==> src/rtl/riscv_pkg.sv <==
// Shared definitions for the fetch stage: next-PC select encodings, fetch
// state encoding and the default reset PC.
package riscv_pkg;

    typedef enum logic [1:0] {
        PC_PLUS4  = 2'b00,
        PC_BRANCH = 2'b01,
        PC_JALR   = 2'b10,
        PC_RSVD   = 2'b11
    } pcsrc_e;

    typedef enum logic [2:0] {
        ST_IDLE = 3'd0,
        ST_REQ  = 3'd1,
        ST_WAIT = 3'd2,
        ST_HOLD = 3'd3,
        ST_TRAP = 3'd4
    } fetch_state_e;

    localparam logic [31:0] RESET_PC_DEFAULT = 32'h0000_0000;

    function automatic logic is_word_aligned(input logic [1:0] addr_lsb);
        return (addr_lsb == 2'b00);
    endfunction

endpackage

==> src/rtl/pc_next_logic.sv <==
// Next-PC adder and mux; flags any target that is not word aligned.
module pc_next_logic
    import riscv_pkg::*;
(
    input  logic [31:0] i_pc,
    input  pcsrc_e      i_pcsrc,
    input  logic [31:0] i_immext,
    input  logic [31:0] i_aluresult,
    output logic [31:0] o_next,
    output logic        o_misaligned
);

    logic [31:0] w_next;

    // Select the next PC; the reserved encoding falls back to sequential.
    always_comb begin
        w_next = i_pc + 32'd4;
        case (i_pcsrc)
            PC_PLUS4:  w_next = i_pc + 32'd4;
            PC_BRANCH: w_next = i_pc + i_immext;
            PC_JALR:   w_next = i_aluresult & 32'hFFFF_FFFE;
            default:   w_next = i_pc + 32'd4;
        endcase
    end

    assign o_next       = w_next;
    assign o_misaligned = !is_word_aligned(w_next[1:0]);

endmodule

==> src/rtl/fetch_unit.sv <==
// Instruction fetch stage: owns the PC, issues one memory request at a time
// and holds the returned instruction for decode until it is accepted.
module fetch_unit #(
    parameter logic [31:0] RESET_PC = riscv_pkg::RESET_PC_DEFAULT
) (
    input  logic        CLK,
    input  logic        RST,
    output logic        IMEM_REQ_VALID,
    input  logic        IMEM_REQ_READY,
    output logic [31:0] IMEM_ADDR,
    input  logic        IMEM_RSP_VALID,
    input  logic [31:0] IMEM_RSP_DATA,
    output logic        INSTR_VALID,
    input  logic        INSTR_READY,
    output logic [31:0] INSTRUCTION,
    output logic [31:0] PC_OUT,
    input  logic [1:0]  PCSRC,
    input  logic [31:0] IMMEXT,
    input  logic [31:0] ALURESULT,
    output logic        MISALIGNED
);
    import riscv_pkg::*;

    fetch_state_e r_state;
    fetch_state_e w_state_nxt;
    logic [31:0]  r_pc;
    logic [31:0]  r_instr;
    logic         r_req_valid;
    logic         r_instr_valid;
    logic         r_misaligned;
    logic [31:0]  w_next_pc;
    logic         w_next_misaligned;
    logic         w_accept;
    logic         w_capture;

    pc_next_logic u_pc_next (
        .i_pc         (r_pc),
        .i_pcsrc      (pcsrc_e'(PCSRC)),
        .i_immext     (IMMEXT),
        .i_aluresult  (ALURESULT),
        .o_next       (w_next_pc),
        .o_misaligned (w_next_misaligned)
    );

    // Next-state decode; handshakes outside their own state are ignored.
    always_comb begin
        w_state_nxt = r_state;
        w_accept    = 1'b0;
        w_capture   = 1'b0;
        case (r_state)
            ST_IDLE: w_state_nxt = ST_REQ;
            ST_REQ: begin
                if (IMEM_REQ_READY) begin
                    w_state_nxt = ST_WAIT;
                end else begin
                    w_state_nxt = ST_REQ;
                end
            end
            ST_WAIT: begin
                if (IMEM_RSP_VALID) begin
                    w_capture   = 1'b1;
                    w_state_nxt = ST_HOLD;
                end else begin
                    w_state_nxt = ST_WAIT;
                end
            end
            ST_HOLD: begin
                if (INSTR_READY) begin
                    w_accept = 1'b1;
                    if (w_next_misaligned) begin
                        w_state_nxt = ST_TRAP;
                    end else begin
                        w_state_nxt = ST_REQ;
                    end
                end else begin
                    w_state_nxt = ST_HOLD;
                end
            end
            ST_TRAP: w_state_nxt = ST_TRAP;
            default: w_state_nxt = ST_IDLE;
        endcase
    end

    // State register with output flags registered from the next state.
    always_ff @(posedge CLK or negedge RST) begin
        if (!RST) begin
            r_state       <= ST_IDLE;
            r_req_valid   <= 1'b0;
            r_instr_valid <= 1'b0;
            r_misaligned  <= 1'b0;
        end else begin
            r_state       <= w_state_nxt;
            r_req_valid   <= (w_state_nxt == ST_REQ);
            r_instr_valid <= (w_state_nxt == ST_HOLD);
            r_misaligned  <= (w_state_nxt == ST_TRAP);
        end
    end

    // PC only advances on an accepted instruction with an aligned target.
    always_ff @(posedge CLK or negedge RST) begin
        if (!RST) begin
            r_pc <= RESET_PC;
        end else if (w_accept && !w_next_misaligned) begin
            r_pc <= w_next_pc;
        end else begin
            r_pc <= r_pc;
        end
    end

    // Instruction word is captured only on the response that ends WAIT.
    always_ff @(posedge CLK or negedge RST) begin
        if (!RST) begin
            r_instr <= 32'h0000_0000;
        end else if (w_capture) begin
            r_instr <= IMEM_RSP_DATA;
        end else begin
            r_instr <= r_instr;
        end
    end

    assign IMEM_REQ_VALID = r_req_valid;
    assign IMEM_ADDR      = r_pc;
    assign INSTR_VALID    = r_instr_valid;
    assign INSTRUCTION    = r_instr;
    assign PC_OUT         = r_pc;
    assign MISALIGNED     = r_misaligned;

endmodule

==> config.mk <==
export PLATFORM = asap7
export DESIGN_NAME = fetch_unit
export DESIGN_NICKNAME = d
export VERILOG_FILES = /design/src/rtl/riscv_pkg.sv /design/src/rtl/pc_next_logic.sv /design/src/rtl/fetch_unit.sv
export SDC_FILE = /design/constraint.sdc
export NUM_CORES = 1
export LEC_CHECK = 0
export ABC_AREA = 1
export CAP_MARGIN = 20
export CORE_MARGIN = 1
export CORE_UTILIZATION = 65
export CORNER = BC
export CTS_CLUSTER_DIAMETER = 30
export CTS_CLUSTER_SIZE = 25
export DETAILED_ROUTE_END_ITERATION = 8
export DONT_BUFFER_PORTS = 1
export PLACE_DENSITY = 0.84
export SKIP_LAST_GASP = 1
export SYNTH_ARGS = -nofsm -noshare
export SYNTH_HDL_FRONTEND = slang
export SYNTH_SLANG_ARGS = --single-unit
==> constraint.sdc <==
# times in ps, capacitances in fF
create_clock -name CLK -period 310 [get_ports CLK]
set_input_delay 31 -clock CLK [delete_from_list [all_inputs] [get_ports CLK]]
set_output_delay 31 -clock CLK [all_outputs]
set_load 0.5 [all_outputs]
Yosys cells after proc, flatten, opt, wreduce, memory -nomap -nowiden
Index checks and enable logic that the tools add are counted.
- flip-flop bits (word level): 70
- input bits: 103
- output and inout bits: 99
- logic and storage cells: 30
- $add $sub $neg: 2
- equal/unequal tests: 9
- muxes and demuxes: 10
- reduce and logical (&&, ||, !) cells: 3
- operators with widths (operator ; number):
    32-bit case mux with 2 select lines ; 1
    32-bit by 3-bit adder with 32-bit output, second input constant ; 1
    32-bit adder ; 1
    3-bit case mux with 5 select lines ; 1
    3-bit by 2-bit == test with 1-bit output, second input constant ; 3
    3-bit by 1-bit == test with 1-bit output, second input constant ; 2
    3-bit == test, second input constant ; 2
    3-bit 2-to-1 mux ; 2
    1-bit 2-to-1 mux ; 5
    3-bit logical NOT ; 1
    2-bit by 1-bit == test with 1-bit output, second input constant ; 1
    2-bit == test, second input constant ; 1
    2-bit logical NOT ; 1
    2-bit 2-to-1 mux ; 1
    1-bit logical AND ; 1

Depth between registers and ports, before layout
Gate-level depths: netlist of run 1.
- depth after elaboration: 7
- mapped depth: 12
- gate-level depth less buffers: 12

By module
Synthesis of run 1 repeated with hierarchy kept, for this count alone.
- cells, all modules: 1027
- area, all modules: 117.923 µm²
- by module, submodules not included (module ; instances ; cells each ; area each (µm²) ; seq. area each (µm²)):
    pc_next_logic ; 1 ; 657 ; 67.914 ; 0.000
    fetch_unit ; 1 ; 370 ; 50.009 ; 26.157

Least setup slack after synthesis of run 1
OpenSTA, ideal clock, no wires.
- path type: flip-flop to flip-flop
- from: register r_pc[0] (netlist: IMEM_ADDR[0])
- to: register r_pc[5] (netlist: IMEM_ADDR[5])
- library setup time: 14.6 ps
- arrival: 220.2 ps
- data required time: 295.4 ps
- setup slack: 75.1 ps
- cell stages (with the launch flop): 10
- path buffers: 2
- clock period less this slack: 234.9 ps
- cells stage by stage: DFFASRHQNx1 NOR2x1 FAx1 AO21x1 AND3x1 NAND2x1 BUFx3 BUFx3 NAND2x1 OA21x2
- cells in the longest elaborated chain, start to end: 4
- elaborated cells between the ends (all ways): 5
- classes of those cells: 2 x add/sub; 1 x mux; 2 x reduce/logical
- ends and longest elaborated chain (element ; RTL line ; text):
    from (decl) ; fetch_unit.sv:26 ; logic [31:0] r_pc;
    from (signal assigned) ; fetch_unit.sv:104 ; r_pc <= w_next_pc;
    from (signal assigned) ; fetch_unit.sv:106 ; r_pc <= r_pc;
    32-bit by 3-bit adder with 32-bit output or 32-bit adder (tied branches) ; pc_next_logic.sv:19, pc_next_logic.sv:22, pc_next_logic.sv:20 ;
    32-bit case mux with 2 select lines (*) ; pc_next_logic.sv:18 ; case (i_pcsrc)
    2-bit logical NOT ; riscv_pkg.sv:23 ; return (addr_lsb == 2'b00);
    1-bit logical AND ; fetch_unit.sv:103 ; end else if (w_accept && !w_next_misaligned) begin
Mark *: on every way between the ends. The rest lies on a longest branch, timed or not.
A chain may end at the register's enable or synchronous reset.

Worst setup path in the final report of run 1
- from: register r_pc[0] (netlist: IMEM_ADDR[0])
- to: register r_pc[20] (netlist: IMEM_ADDR[20])
Same word-level chain as after synthesis.

==> impl_metrics.toml, run 1 <==
[critical_path]
slowest_delay_ps = 55
path_cells = "NOR2x1, FAx1, AO21x1, AND3x1, NAND2x1, BUFx6f, AOI221x1, BUFx2, AOI21x1"
path_delay_family = "simple AND/OR/NAND/NOR gates"
crit_fanout = 36
timing.critical_path.buf_inv = 2
cp-end-kind = "register"
crit_required_ps = 344
start_kind = "register"
cpMaxStageDelayCell = "DFFASRHQNx1"
path_class = "register to register"
cp.arrival_ps = 308

[floorplan]
core-area_um2 = 193
die_w_um = 16.1
die_area_um2 = 258
rows = 51
initial_utilization_pct = 66.6
num_io_pins = 202
fp.dieH_um = 16.1

[placement]
io_buffers = 0
gp_congestion = 0.595
hpwl_mm = 2.34
dpl_cell_area_um2 = 128

[synthesis]
avgSynthCellArea_um2 = 0.116
synth.yosys.seq_area_share_pct = 20.3
synth.distinct_cells = 39
yosys-top-cells-area = "DFFASRHQNx1 (20%), AOI21x1 (11%), NAND2x1 (10%), OAI21x1 (8.8%), NOR2x1 (7.1%)"
synth_top_area_share_pct = 20.3
synth_area_leader_cell = "DFFASRHQNx1"
yosys_warnings = 1
syn-cell-area_um2 = 129
ys_async_sr_fraction_pct = 100
syn_inst = 1113
synthFlopType = "DFFASRHQNx1"
ys_seq_elements = 69

[pwr]
p_sw_mw = 1.61
combPwrFrac_pct = 68.0
leakage_nw = 78.7
vdd_drop_max_v = 0.00542
pwr-share-clk_pct = 8.3
power.internal_mw = 1.54
switching_share_pct = 51.1
seq_power_share_pct = 23.8
power_density_mw_per_mm2 = 22900

[drt]
routed_wl_mm = 2.94
vias = 9596
avgRoutedWirePerCell_um = 2.21
drt.antenna.violating_nets = 0
viasPerCell = 7.19
dr.pass1.iters = 3
drt_iter0_drc = 191
drc = 0

[clock_tree]
cts_tree = "built"
clk_pin_slew_ps = 19
cts-root-buf = "BUFx4"
clockBufferDepth = 2
htreeDepth = 3
cts_num_sinks = 69
insertion_delay_ps = 49
cts_buffers = 9

[sta]
slew_violations = 0
skew_ps = 3.83
fin_crit_sh_pct = 88.2
rsz0062_at_grt = "no"
setup_violations = 0
tightest_slew_ps = 130
min_period_ps = 274
holdWs_ps = 1.86
slew-limit-headroom_pct = 59.3
max_freq_ghz = 3.66
hold_viol = 0
tns_ps = 0

[finish]
final_area_um2 = 138
nFillCells = 1014
area_growth_pct = 7.28
drive_above_1_share_pct = 29.3
seqCellArea_um2 = 26.2
nets = 1331
multi_input_area_um2 = 86.6
antennaDiodeCount = 0

[status]
status = "finished clean"

[global_route]
grt_pass1_vias = 8932
grt_pass1_wl_mm = 4.63
grt_max_degree = 70
overflow = 0
grt_usage_pct = 13.8

[job]
cap_violations = 0

[worst_hold_path]
hp-class = "primary input to async pin"
[cells in the final DEF, fill, tap and decap left out, drive strengths merged, types with 38 or more instances in the layout]
master,count
DFFASRHQN,69
INV,180
TIEHI,69
NAND2,188
AO21,55
BUF,129
OA21,38
AND2,41
AOI21,116
NOR2,122
OAI21,97
[routing by layer]
layer	track usage, %	share of wire (%)	up-vias	routed length [um]
M4	4.08	12	124	364
M2	31.9	35	5166	1030
M3	27.8	49	678	1430
M5	3.59	3.9	3	114
M1	-	-	3625	-
M6	0.122	0.068	0	2
M7	0	0	-	0
[registers in the layout (all words and copies together), names as in the netlist]
name            count
IMEM_ADDR          32
IMEM_REQ_VALID      1
INSTRUCTION        32
INSTR_VALID         1
MISALIGNED          1
r_state             2
[path summary, 6_finish.rpt]
path	cells past startpoint	slack, ps	endpoint	start
setup reg to reg	9	36	IMEM_ADDR[20]$_DFFE_PN0P_	IMEM_ADDR[0]$_DFFE_PN0P_
setup / recovery	9	36	IMEM_ADDR[20]$_DFFE_PN0P_	IMEM_ADDR[0]$_DFFE_PN0P_
max in group asynchronous	3	221	IMEM_ADDR[29]$_DFFE_PN0P_	RST
hold reg to reg	1	53	IMEM_ADDR[6]$_DFFE_PN0P_	IMEM_ADDR[6]$_DFFE_PN0P_
hold / removal	2	2	IMEM_ADDR[10]$_DFFE_PN0P_	RST
min in group CLK	4	2	IMEM_ADDR[14]$_DFFE_PN0P_	PCSRC[0]
[synthesized netlist by cell type (2+ instances only)]
cell / count
AO21x1: 55
OAI21x1: 97
OR2x2: 3
BUFx2: 48
AND3x1: 14
INVx2: 30
XNOR2x2: 18
AND2x2: 39
AO32x1: 7
NAND2x1: 153
NAND3x1: 3
AOI221x1: 4
INVx1: 138
NAND2x2: 35
AOI22x1: 8
BUFx6f: 16
NOR2x2: 17
XNOR2x1: 12
DFFASRHQNx1: 69
NAND3x2: 2
NOR3x1: 13
XOR2x2: 33
BUFx3: 9
INVx3: 7
AND2x4: 2
OA21x2: 38
AOI21x1: 116
NOR2x1: 105
AND4x1: 4
BUFx4f: 9
[power groups by stage]
stage / clock [mW] / combinational [mW] / sequential, mW
2_1_floorplan: 0 / 2.10 / 0.624
3_3_place_gp: 0 / 1.98 / 0.748
3_5_place_dp: 0 / 2.00 / 0.754
4_1_cts: 0.264 / 2.13 / 0.745
5_1_grt: 0.273 / 2.23 / 0.760
6_report: 0.261 / 2.14 / 0.750
[kinds of logic (layout without fill, tap and decap cells)]
| group | Yosys count | after routing | share of synthesized area [%] |
|---|---|---|---|
| other | 1 | 69 | 0.0340 |
| flip-flops | 69 | 69 | 20.3 |
| XOR/XNOR | 63 | 63 | 7.99 |
| buffers and inverters | 258 | 309 | 12.5 |
| AND/OR/NAND/NOR | 393 | 393 | 30.5 |
| adder cells (fa/ha/maj) | 1 | 1 | 0.159 |
| AO/OA/AOI/OAI | 328 | 328 | 28.6 |
[per-stage QoR]
step / worst slack, ps / total power, mW / std cells / util (%)
3_5_place_dp: 48.4 / 2.76 / 1212 / 66.3
2_1_floorplan: 75.1 / 2.73 / 1181 / -
4_1_cts: 38.3 / 3.14 / 1332 / 71.2
6_report: 36.4 / 3.16 / 1334 / 71.4
5_1_grt: 27.3 / 3.27 / 1334 / 71.4
3_3_place_gp: 51.3 / 2.73 / 1212 / 66.3
[cell type report]
type	count	share of cell area, %
clock inverters	4	0.253
flip-flops and latches	69	18.9
repair buffers	117	6.60
inverters	176	6.07
tie cells	69	2.19
well taps	102	2.15
clock buffers	12	1.09
multi-input cells	785	62.7
[timing repair]
item	4_1_cts	5_1_grt
endpoints found under the hold margin	132	5
setup endpoints to repair	0	0
setup buffers	0	0
hold buffers	104	1
gates resized for setup	0	0
Power figures use the tool's default switching activity.
==> run 2, diff against run 1 <==
--- a/config.mk
+++ b/config.mk
@@ -7,14 +7,16 @@
 export LEC_CHECK = 0
 export ABC_AREA = 1
 export CAP_MARGIN = 20
+export CELL_PAD_IN_SITES_DETAIL_PLACEMENT = 2
+export CELL_PAD_IN_SITES_GLOBAL_PLACEMENT = 2
 export CORE_MARGIN = 1
-export CORE_UTILIZATION = 65
+export CORE_UTILIZATION = 40
 export CORNER = BC
 export CTS_CLUSTER_DIAMETER = 30
 export CTS_CLUSTER_SIZE = 25
 export DETAILED_ROUTE_END_ITERATION = 8
 export DONT_BUFFER_PORTS = 1
-export PLACE_DENSITY = 0.84
+export PLACE_DENSITY_LB_ADDON = 0.1
 export SKIP_LAST_GASP = 1
 export SYNTH_ARGS = -nofsm -noshare
 export SYNTH_HDL_FRONTEND = slang
==> run 2 against run 1 <==
  * First-iteration DRC count shrank 47%
  * Final cell count is 2.7% higher
  * Wire length is 24% higher
  * Clock power about the same
  * Largest cell class unchanged
  * Largest power group unchanged
  * Sequential power is essentially flat
  * Cell area grew 1.2%
  * Worst setup slack improved by 4.1 ps
  * Critical endpoint is now IMEM_ADDR[23]$_DFFE_PN0P_
  * Critical path type unchanged
==> impl_metrics.toml, run 2 (same netlist as run 1, synthesis figures left out) <==
[status]
status = "finished clean"

[sta]
rsz0062_at_grt = "no"
min_period_ps = 270
hold_viol = 0
slew_violations = 0
setup_violations = 0
skew_ps = 2.66
max_freq_ghz = 3.71
slew-limit-headroom_pct = 66.4
holdWs_ps = 3.61
tns_ps = 0
fin_crit_sh_pct = 86.9
tightest_slew_ps = 108

[clock_tree]
cts_tree = "built"
insertion_delay_ps = 48
cts_buffers = 9
postCtsSetupBuffers = 0
htreeDepth = 3
cts_num_sinks = 69
clk_pin_slew_ps = 17
clockBufferDepth = 2
cts_resized = 0
ctsHoldBuffers = 104
cts-root-buf = "BUFx4"

[floorplan]
rows = 66
fp.dieH_um = 19.9
initial_utilization_pct = 40.4
num_io_pins = 202
die_area_um2 = 398
core-area_um2 = 319
die_w_um = 19.9

[critical_path]
r2r-start = "IMEM_ADDR[0]$_DFFE_PN0P_"
path_cells = "NOR2x1, FAx1, AO21x1, AND3x1, NAND2x1, BUFx6f, AO21x1, AOI21x1, AOI21x1"
path_delay_family = "compound AO/OA/AOI/OAI gates"
start_kind = "register"
cp-end-kind = "register"
timing.critical_path.buf_inv = 1
path_class = "register to register"
r2r_end = "IMEM_ADDR[23]$_DFFE_PN0P_"
crit_required_ps = 344
cpMaxStageDelayCell = "DFFASRHQNx1"
crit_path_start = "IMEM_ADDR[0]$_DFFE_PN0P_"
r2r_cells = 9
cp.arrival_ps = 304
slowest_delay_ps = 55
r2r_slack_ps = 40
crit_fanout = 38

[global_route]
grt_pass1_wl_mm = 5.42
grt_usage_pct = 11.2
overflow = 0
grt_pass1_vias = 9400
grt_max_degree = 70

[drt]
drt.antenna.violating_nets = 0
viasPerCell = 7.04
routed_wl_mm = 3.65
avgRoutedWirePerCell_um = 2.67
vias = 9647
drt_iter0_drc = 101
dr.pass1.iters = 4
drc = 0

[finish]
seqCellArea_um2 = 26.2
area_growth_pct = 8.54
final_area_um2 = 140
final_common_cell = "NAND2x1"
multi_input_area_um2 = 86.6
antennaDiodeCount = 0
nets = 1337
drive_above_1_share_pct = 29.6
nFillCells = 2221
final_cell_mix = "NAND2x1 (153), INVx1 (138), AOI21x1 (116)"

[worst_hold_path]
hold_end = "IMEM_ADDR[14]$_DFFE_PN0P_"
min_from = "PCSRC[0]"
whs_path_depth = 4
hp-class = "primary input to register"

[pwr]
power_density_mw_per_mm2 = 23000
pwr-share-clk_pct = 8.2
combPwrFrac_pct = 68.5
switching_share_pct = 51.3
p_sw_mw = 1.65
power.internal_mw = 1.56
leakage_nw = 79.2
p_total_mw = 3.21
seq_power_share_pct = 23.3
vdd_drop_max_v = 0.00375

[placement]
gp_congestion = 0.572
dpl_cell_area_um2 = 129
hpwl_mm = 2.96
io_buffers = 0

[job]
cap_violations = 0
run 2: cell types whose count changed in the layout (fill, tap and decap cells not counted):
cell,delta
BUFx12,+1
BUFx16f,+1
BUFx2,+4
BUFx3,+3
BUFx8,-1
INVx4,-1
INVx5,-1
run 2: routing by layer:
layer	routed length, um	vias up	track usage (%)
M6	0	0	0
M5	154	0	3.04
M7	0	-	0
M3	1670	448	21.7
M1	-	3642	-
M2	1540	5422	27.4
M4	284	135	2.43
run 2: worst max path at each step:
stage | end | slack (ps) | cells past startpoint
after floorplan | IMEM_ADDR[5]$_DFFE_PN0P_ | 75 | 9
after global placement | IMEM_ADDR[30]$_DFFE_PN0P_ | 56 | 9
after detailed placement | IMEM_ADDR[30]$_DFFE_PN0P_ | 54 | 9
after CTS | IMEM_ADDR[20]$_DFFE_PN0P_ | 46 | 9
after global routing | IMEM_ADDR[19]$_DFFE_PN0P_ | 32 | 9
final | IMEM_ADDR[23]$_DFFE_PN0P_ | 40 | 9
run 2: final cells by class:
| type | count | share of cell area, % |
|---|---|---|
| multi-input cells | 785 | 62.0 |
| flip-flops and latches | 69 | 18.7 |
| repair buffers | 123 | 7.04 |
| inverters | 176 | 6.00 |
| well taps | 132 | 2.75 |
| tie cells | 69 | 2.16 |
| clock buffers | 14 | 1.22 |
| clock inverters | 2 | 0.115 |
run 2: power by group through the flow:
stage / Sequential (mW) / Combinational, mW / Clock [mW]
after floorplan: 0.624 / 2.10 / 0
after CTS: 0.745 / 2.20 / 0.268
after detailed placement: 0.752 / 2.07 / 0
final: 0.749 / 2.20 / 0.264
after global routing: 0.760 / 2.31 / 0.278
after global placement: 0.748 / 2.06 / 0
run 2: metrics by stage:
stage	utilization, %	instances	setup slack (ps)
finish	43.9	1370	40.5
global route	43.9	1370	32.1
CTS	43.6	1365	46.3
detailed placement	40.6	1245	53.9
global placement	40.6	1245	56.0
floorplan	-	1181	75.1
run 2: worst min-delay path, stage by stage:
cell     delay, ps
INVx1            5
AND3x1          14
AOI21x1          7
AOI21x1          7
==> run 3, diff against run 2 <==
--- a/config.mk
+++ b/config.mk
@@ -7,7 +7,7 @@
 export LEC_CHECK = 0
 export ABC_AREA = 1
 export CAP_MARGIN = 20
-export CELL_PAD_IN_SITES_DETAIL_PLACEMENT = 2
+export CELL_PAD_IN_SITES_DETAIL_PLACEMENT = 1
 export CELL_PAD_IN_SITES_GLOBAL_PLACEMENT = 2
 export CORE_MARGIN = 1
 export CORE_UTILIZATION = 40
==> constraint.sdc (replaced) <==
# times in ps, capacitances in fF
create_clock -name CLK -period 270 [get_ports CLK]
set_input_delay 27 -clock CLK [delete_from_list [all_inputs] [get_ports CLK]]
set_output_delay 27 -clock CLK [all_outputs]
set_load 0.5 [all_outputs]
==> run 3 against run 2 <==
  * Cell area up 0.97%
  * Worst setup slack got worse by 24 ps
  * Sequential share of layout area shrank 0.18 points
  * Clock skew grew 0.64 ps
  * Power rose by 15%
  * Critical path type unchanged
==> impl_metrics.toml, run 3 (same netlist as run 1, synthesis figures left out) <==
[status]
status = "finished clean"

[global_route]
grt_max_degree = 70
overflow = 0
grt_pass1_vias = 9161
grt_usage_pct = 10.6
grt_pass1_wl_mm = 5.13

[job]
cap_violations = 0

[sta]
holdWs_ps = 3.53
skew_ps = 3.31
rsz0062_at_grt = "no"
fin_crit_sh_pct = 94.0
tns_ps = 0
slew_violations = 0
slew-limit-headroom_pct = 62.3
max_freq_ghz = 3.94
setup_violations = 0
hold_viol = 0
tightest_slew_ps = 121
min_period_ps = 254

[drt]
drt_iter0_drc = 145
viasPerCell = 6.95
dr.pass1.iters = 3
routed_wl_mm = 3.42
drt.antenna.violating_nets = 0
vias = 9646
avgRoutedWirePerCell_um = 2.46
drc = 0

[floorplan]
fp.dieH_um = 19.9
rows = 66
die_area_um2 = 398
core-area_um2 = 319
initial_utilization_pct = 40.4
die_w_um = 19.9
num_io_pins = 202

[critical_path]
crit_fanout = 8
path_class = "register to register"
cp-end-kind = "register"
timing.critical_path.buf_inv = 1
slowest_delay_ps = 70
crit_required_ps = 304
cpMaxStageDelayCell = "DFFASRHQNx1"
path_delay_family = "simple AND/OR/NAND/NOR gates"
path_cells = "NOR2x1, AND3x2, NAND2x1, NOR2x1, AO21x1, NAND2x1, AOI22x1, BUFx2, AOI21x1"
cp.arrival_ps = 288
start_kind = "register"

[finish]
drive_above_1_share_pct = 30.7
antennaDiodeCount = 0
fin_cells = 1388
final_cell_mix = "NAND2x1 (153), INVx1 (138), AOI21x1 (116)"
area_growth_pct = 9.59
final_common_cell = "NAND2x1"
nets = 1356

[pwr]
vdd_drop_max_v = 0.00457
power_density_mw_per_mm2 = 26200
leakage_nw = 80.5
p_total_mw = 3.70

[placement]
hpwl_mm = 2.87
io_buffers = 0
place_inst = 1261
gp_congestion = 0.570

[clock_tree]
cts_buffers = 9
htreeDepth = 3
clockBufferDepth = 2
clk_pin_slew_ps = 17
cts-root-buf = "BUFx4"
postCtsSetupBuffers = 0
cts_resized = 0
cts_num_sinks = 69
ctsHoldBuffers = 106
insertion_delay_ps = 48
cts_tree = "built"

[worst_hold_path]
hp-class = "primary input to register"
## run 3: cell count changes in the layout (fill, tap and decap cells not counted), sizes merged
cell	delta
BUF	+18
## run 3: routing by layer
| metal | vias up | part of all wire [%] | wire (um) | track usage [%] |
|---|---|---|---|---|
| M7 | - | 0 | 0 | 0 |
| M6 | 0 | 0 | 0 | 0 |
| M5 | 0 | 4.5 | 153 | 2.97 |
| M4 | 143 | 7.1 | 242 | 2.62 |
| M3 | 410 | 44 | 1500 | 19.7 |
| M2 | 5417 | 45 | 1520 | 26.4 |
| M1 | 3676 | - | - | - |
## run 3: worst paths after layout
check / from / end / slack, ps / cells past startpoint
hold reg to reg: MISALIGNED$_DFF_PN0_ / MISALIGNED$_DFF_PN0_ / 55 / 2
hold / removal: ALURESULT[13] / IMEM_ADDR[13]$_DFFE_PN0P_ / 4 / 4
min in group asynchronous: RST / INSTR_VALID$_DFF_PN0_ / 9 / 2
setup / recovery: IMEM_ADDR[5]$_DFFE_PN0P_ / IMEM_ADDR[15]$_DFFE_PN0P_ / 16 / 9
max in group asynchronous: RST / IMEM_ADDR[25]$_DFFE_PN0P_ / 185 / 3
setup reg to reg: IMEM_ADDR[5]$_DFFE_PN0P_ / IMEM_ADDR[15]$_DFFE_PN0P_ / 16 / 9
## run 3: where the power goes
part / switching [mW] / internal, mW
Sequential: 0.209 / 0.612
Clock: 0.139 / 0.163
Combinational: 1.52 / 1.06
Total: 1.87 / 1.83
## run 3: worst min-delay path, cell delays in order
cell	delay, ps
AND3x1	10
BUFx2	13
AOI21x1	7
AOI21x1	7
## run 3: cell type report
class | instances | area [um^2]
clock buffers | 13 | 1.69
clock inverters | 2 | 0.160
fillers | 2265 | 177
inverters | 176 | 8.38
multi-input cells | 785 | 86.6
flip-flops and latches | 69 | 26.2
well taps | 132 | 3.85
tie cells | 69 | 3.02
repair buffers | 142 | 11.2
## run 3: per-stage QoR
stage          instance area, um^2  setup WS (ps)  util [%]
6_report                       141           16.2      44.3
5_1_grt                        141           8.68      44.3
4_1_cts                        140           17.8      44.1
3_5_place_dp                   131           26.3      41.1
3_3_place_gp                   131           27.6      41.1
2_1_floorplan                  132           35.1         -
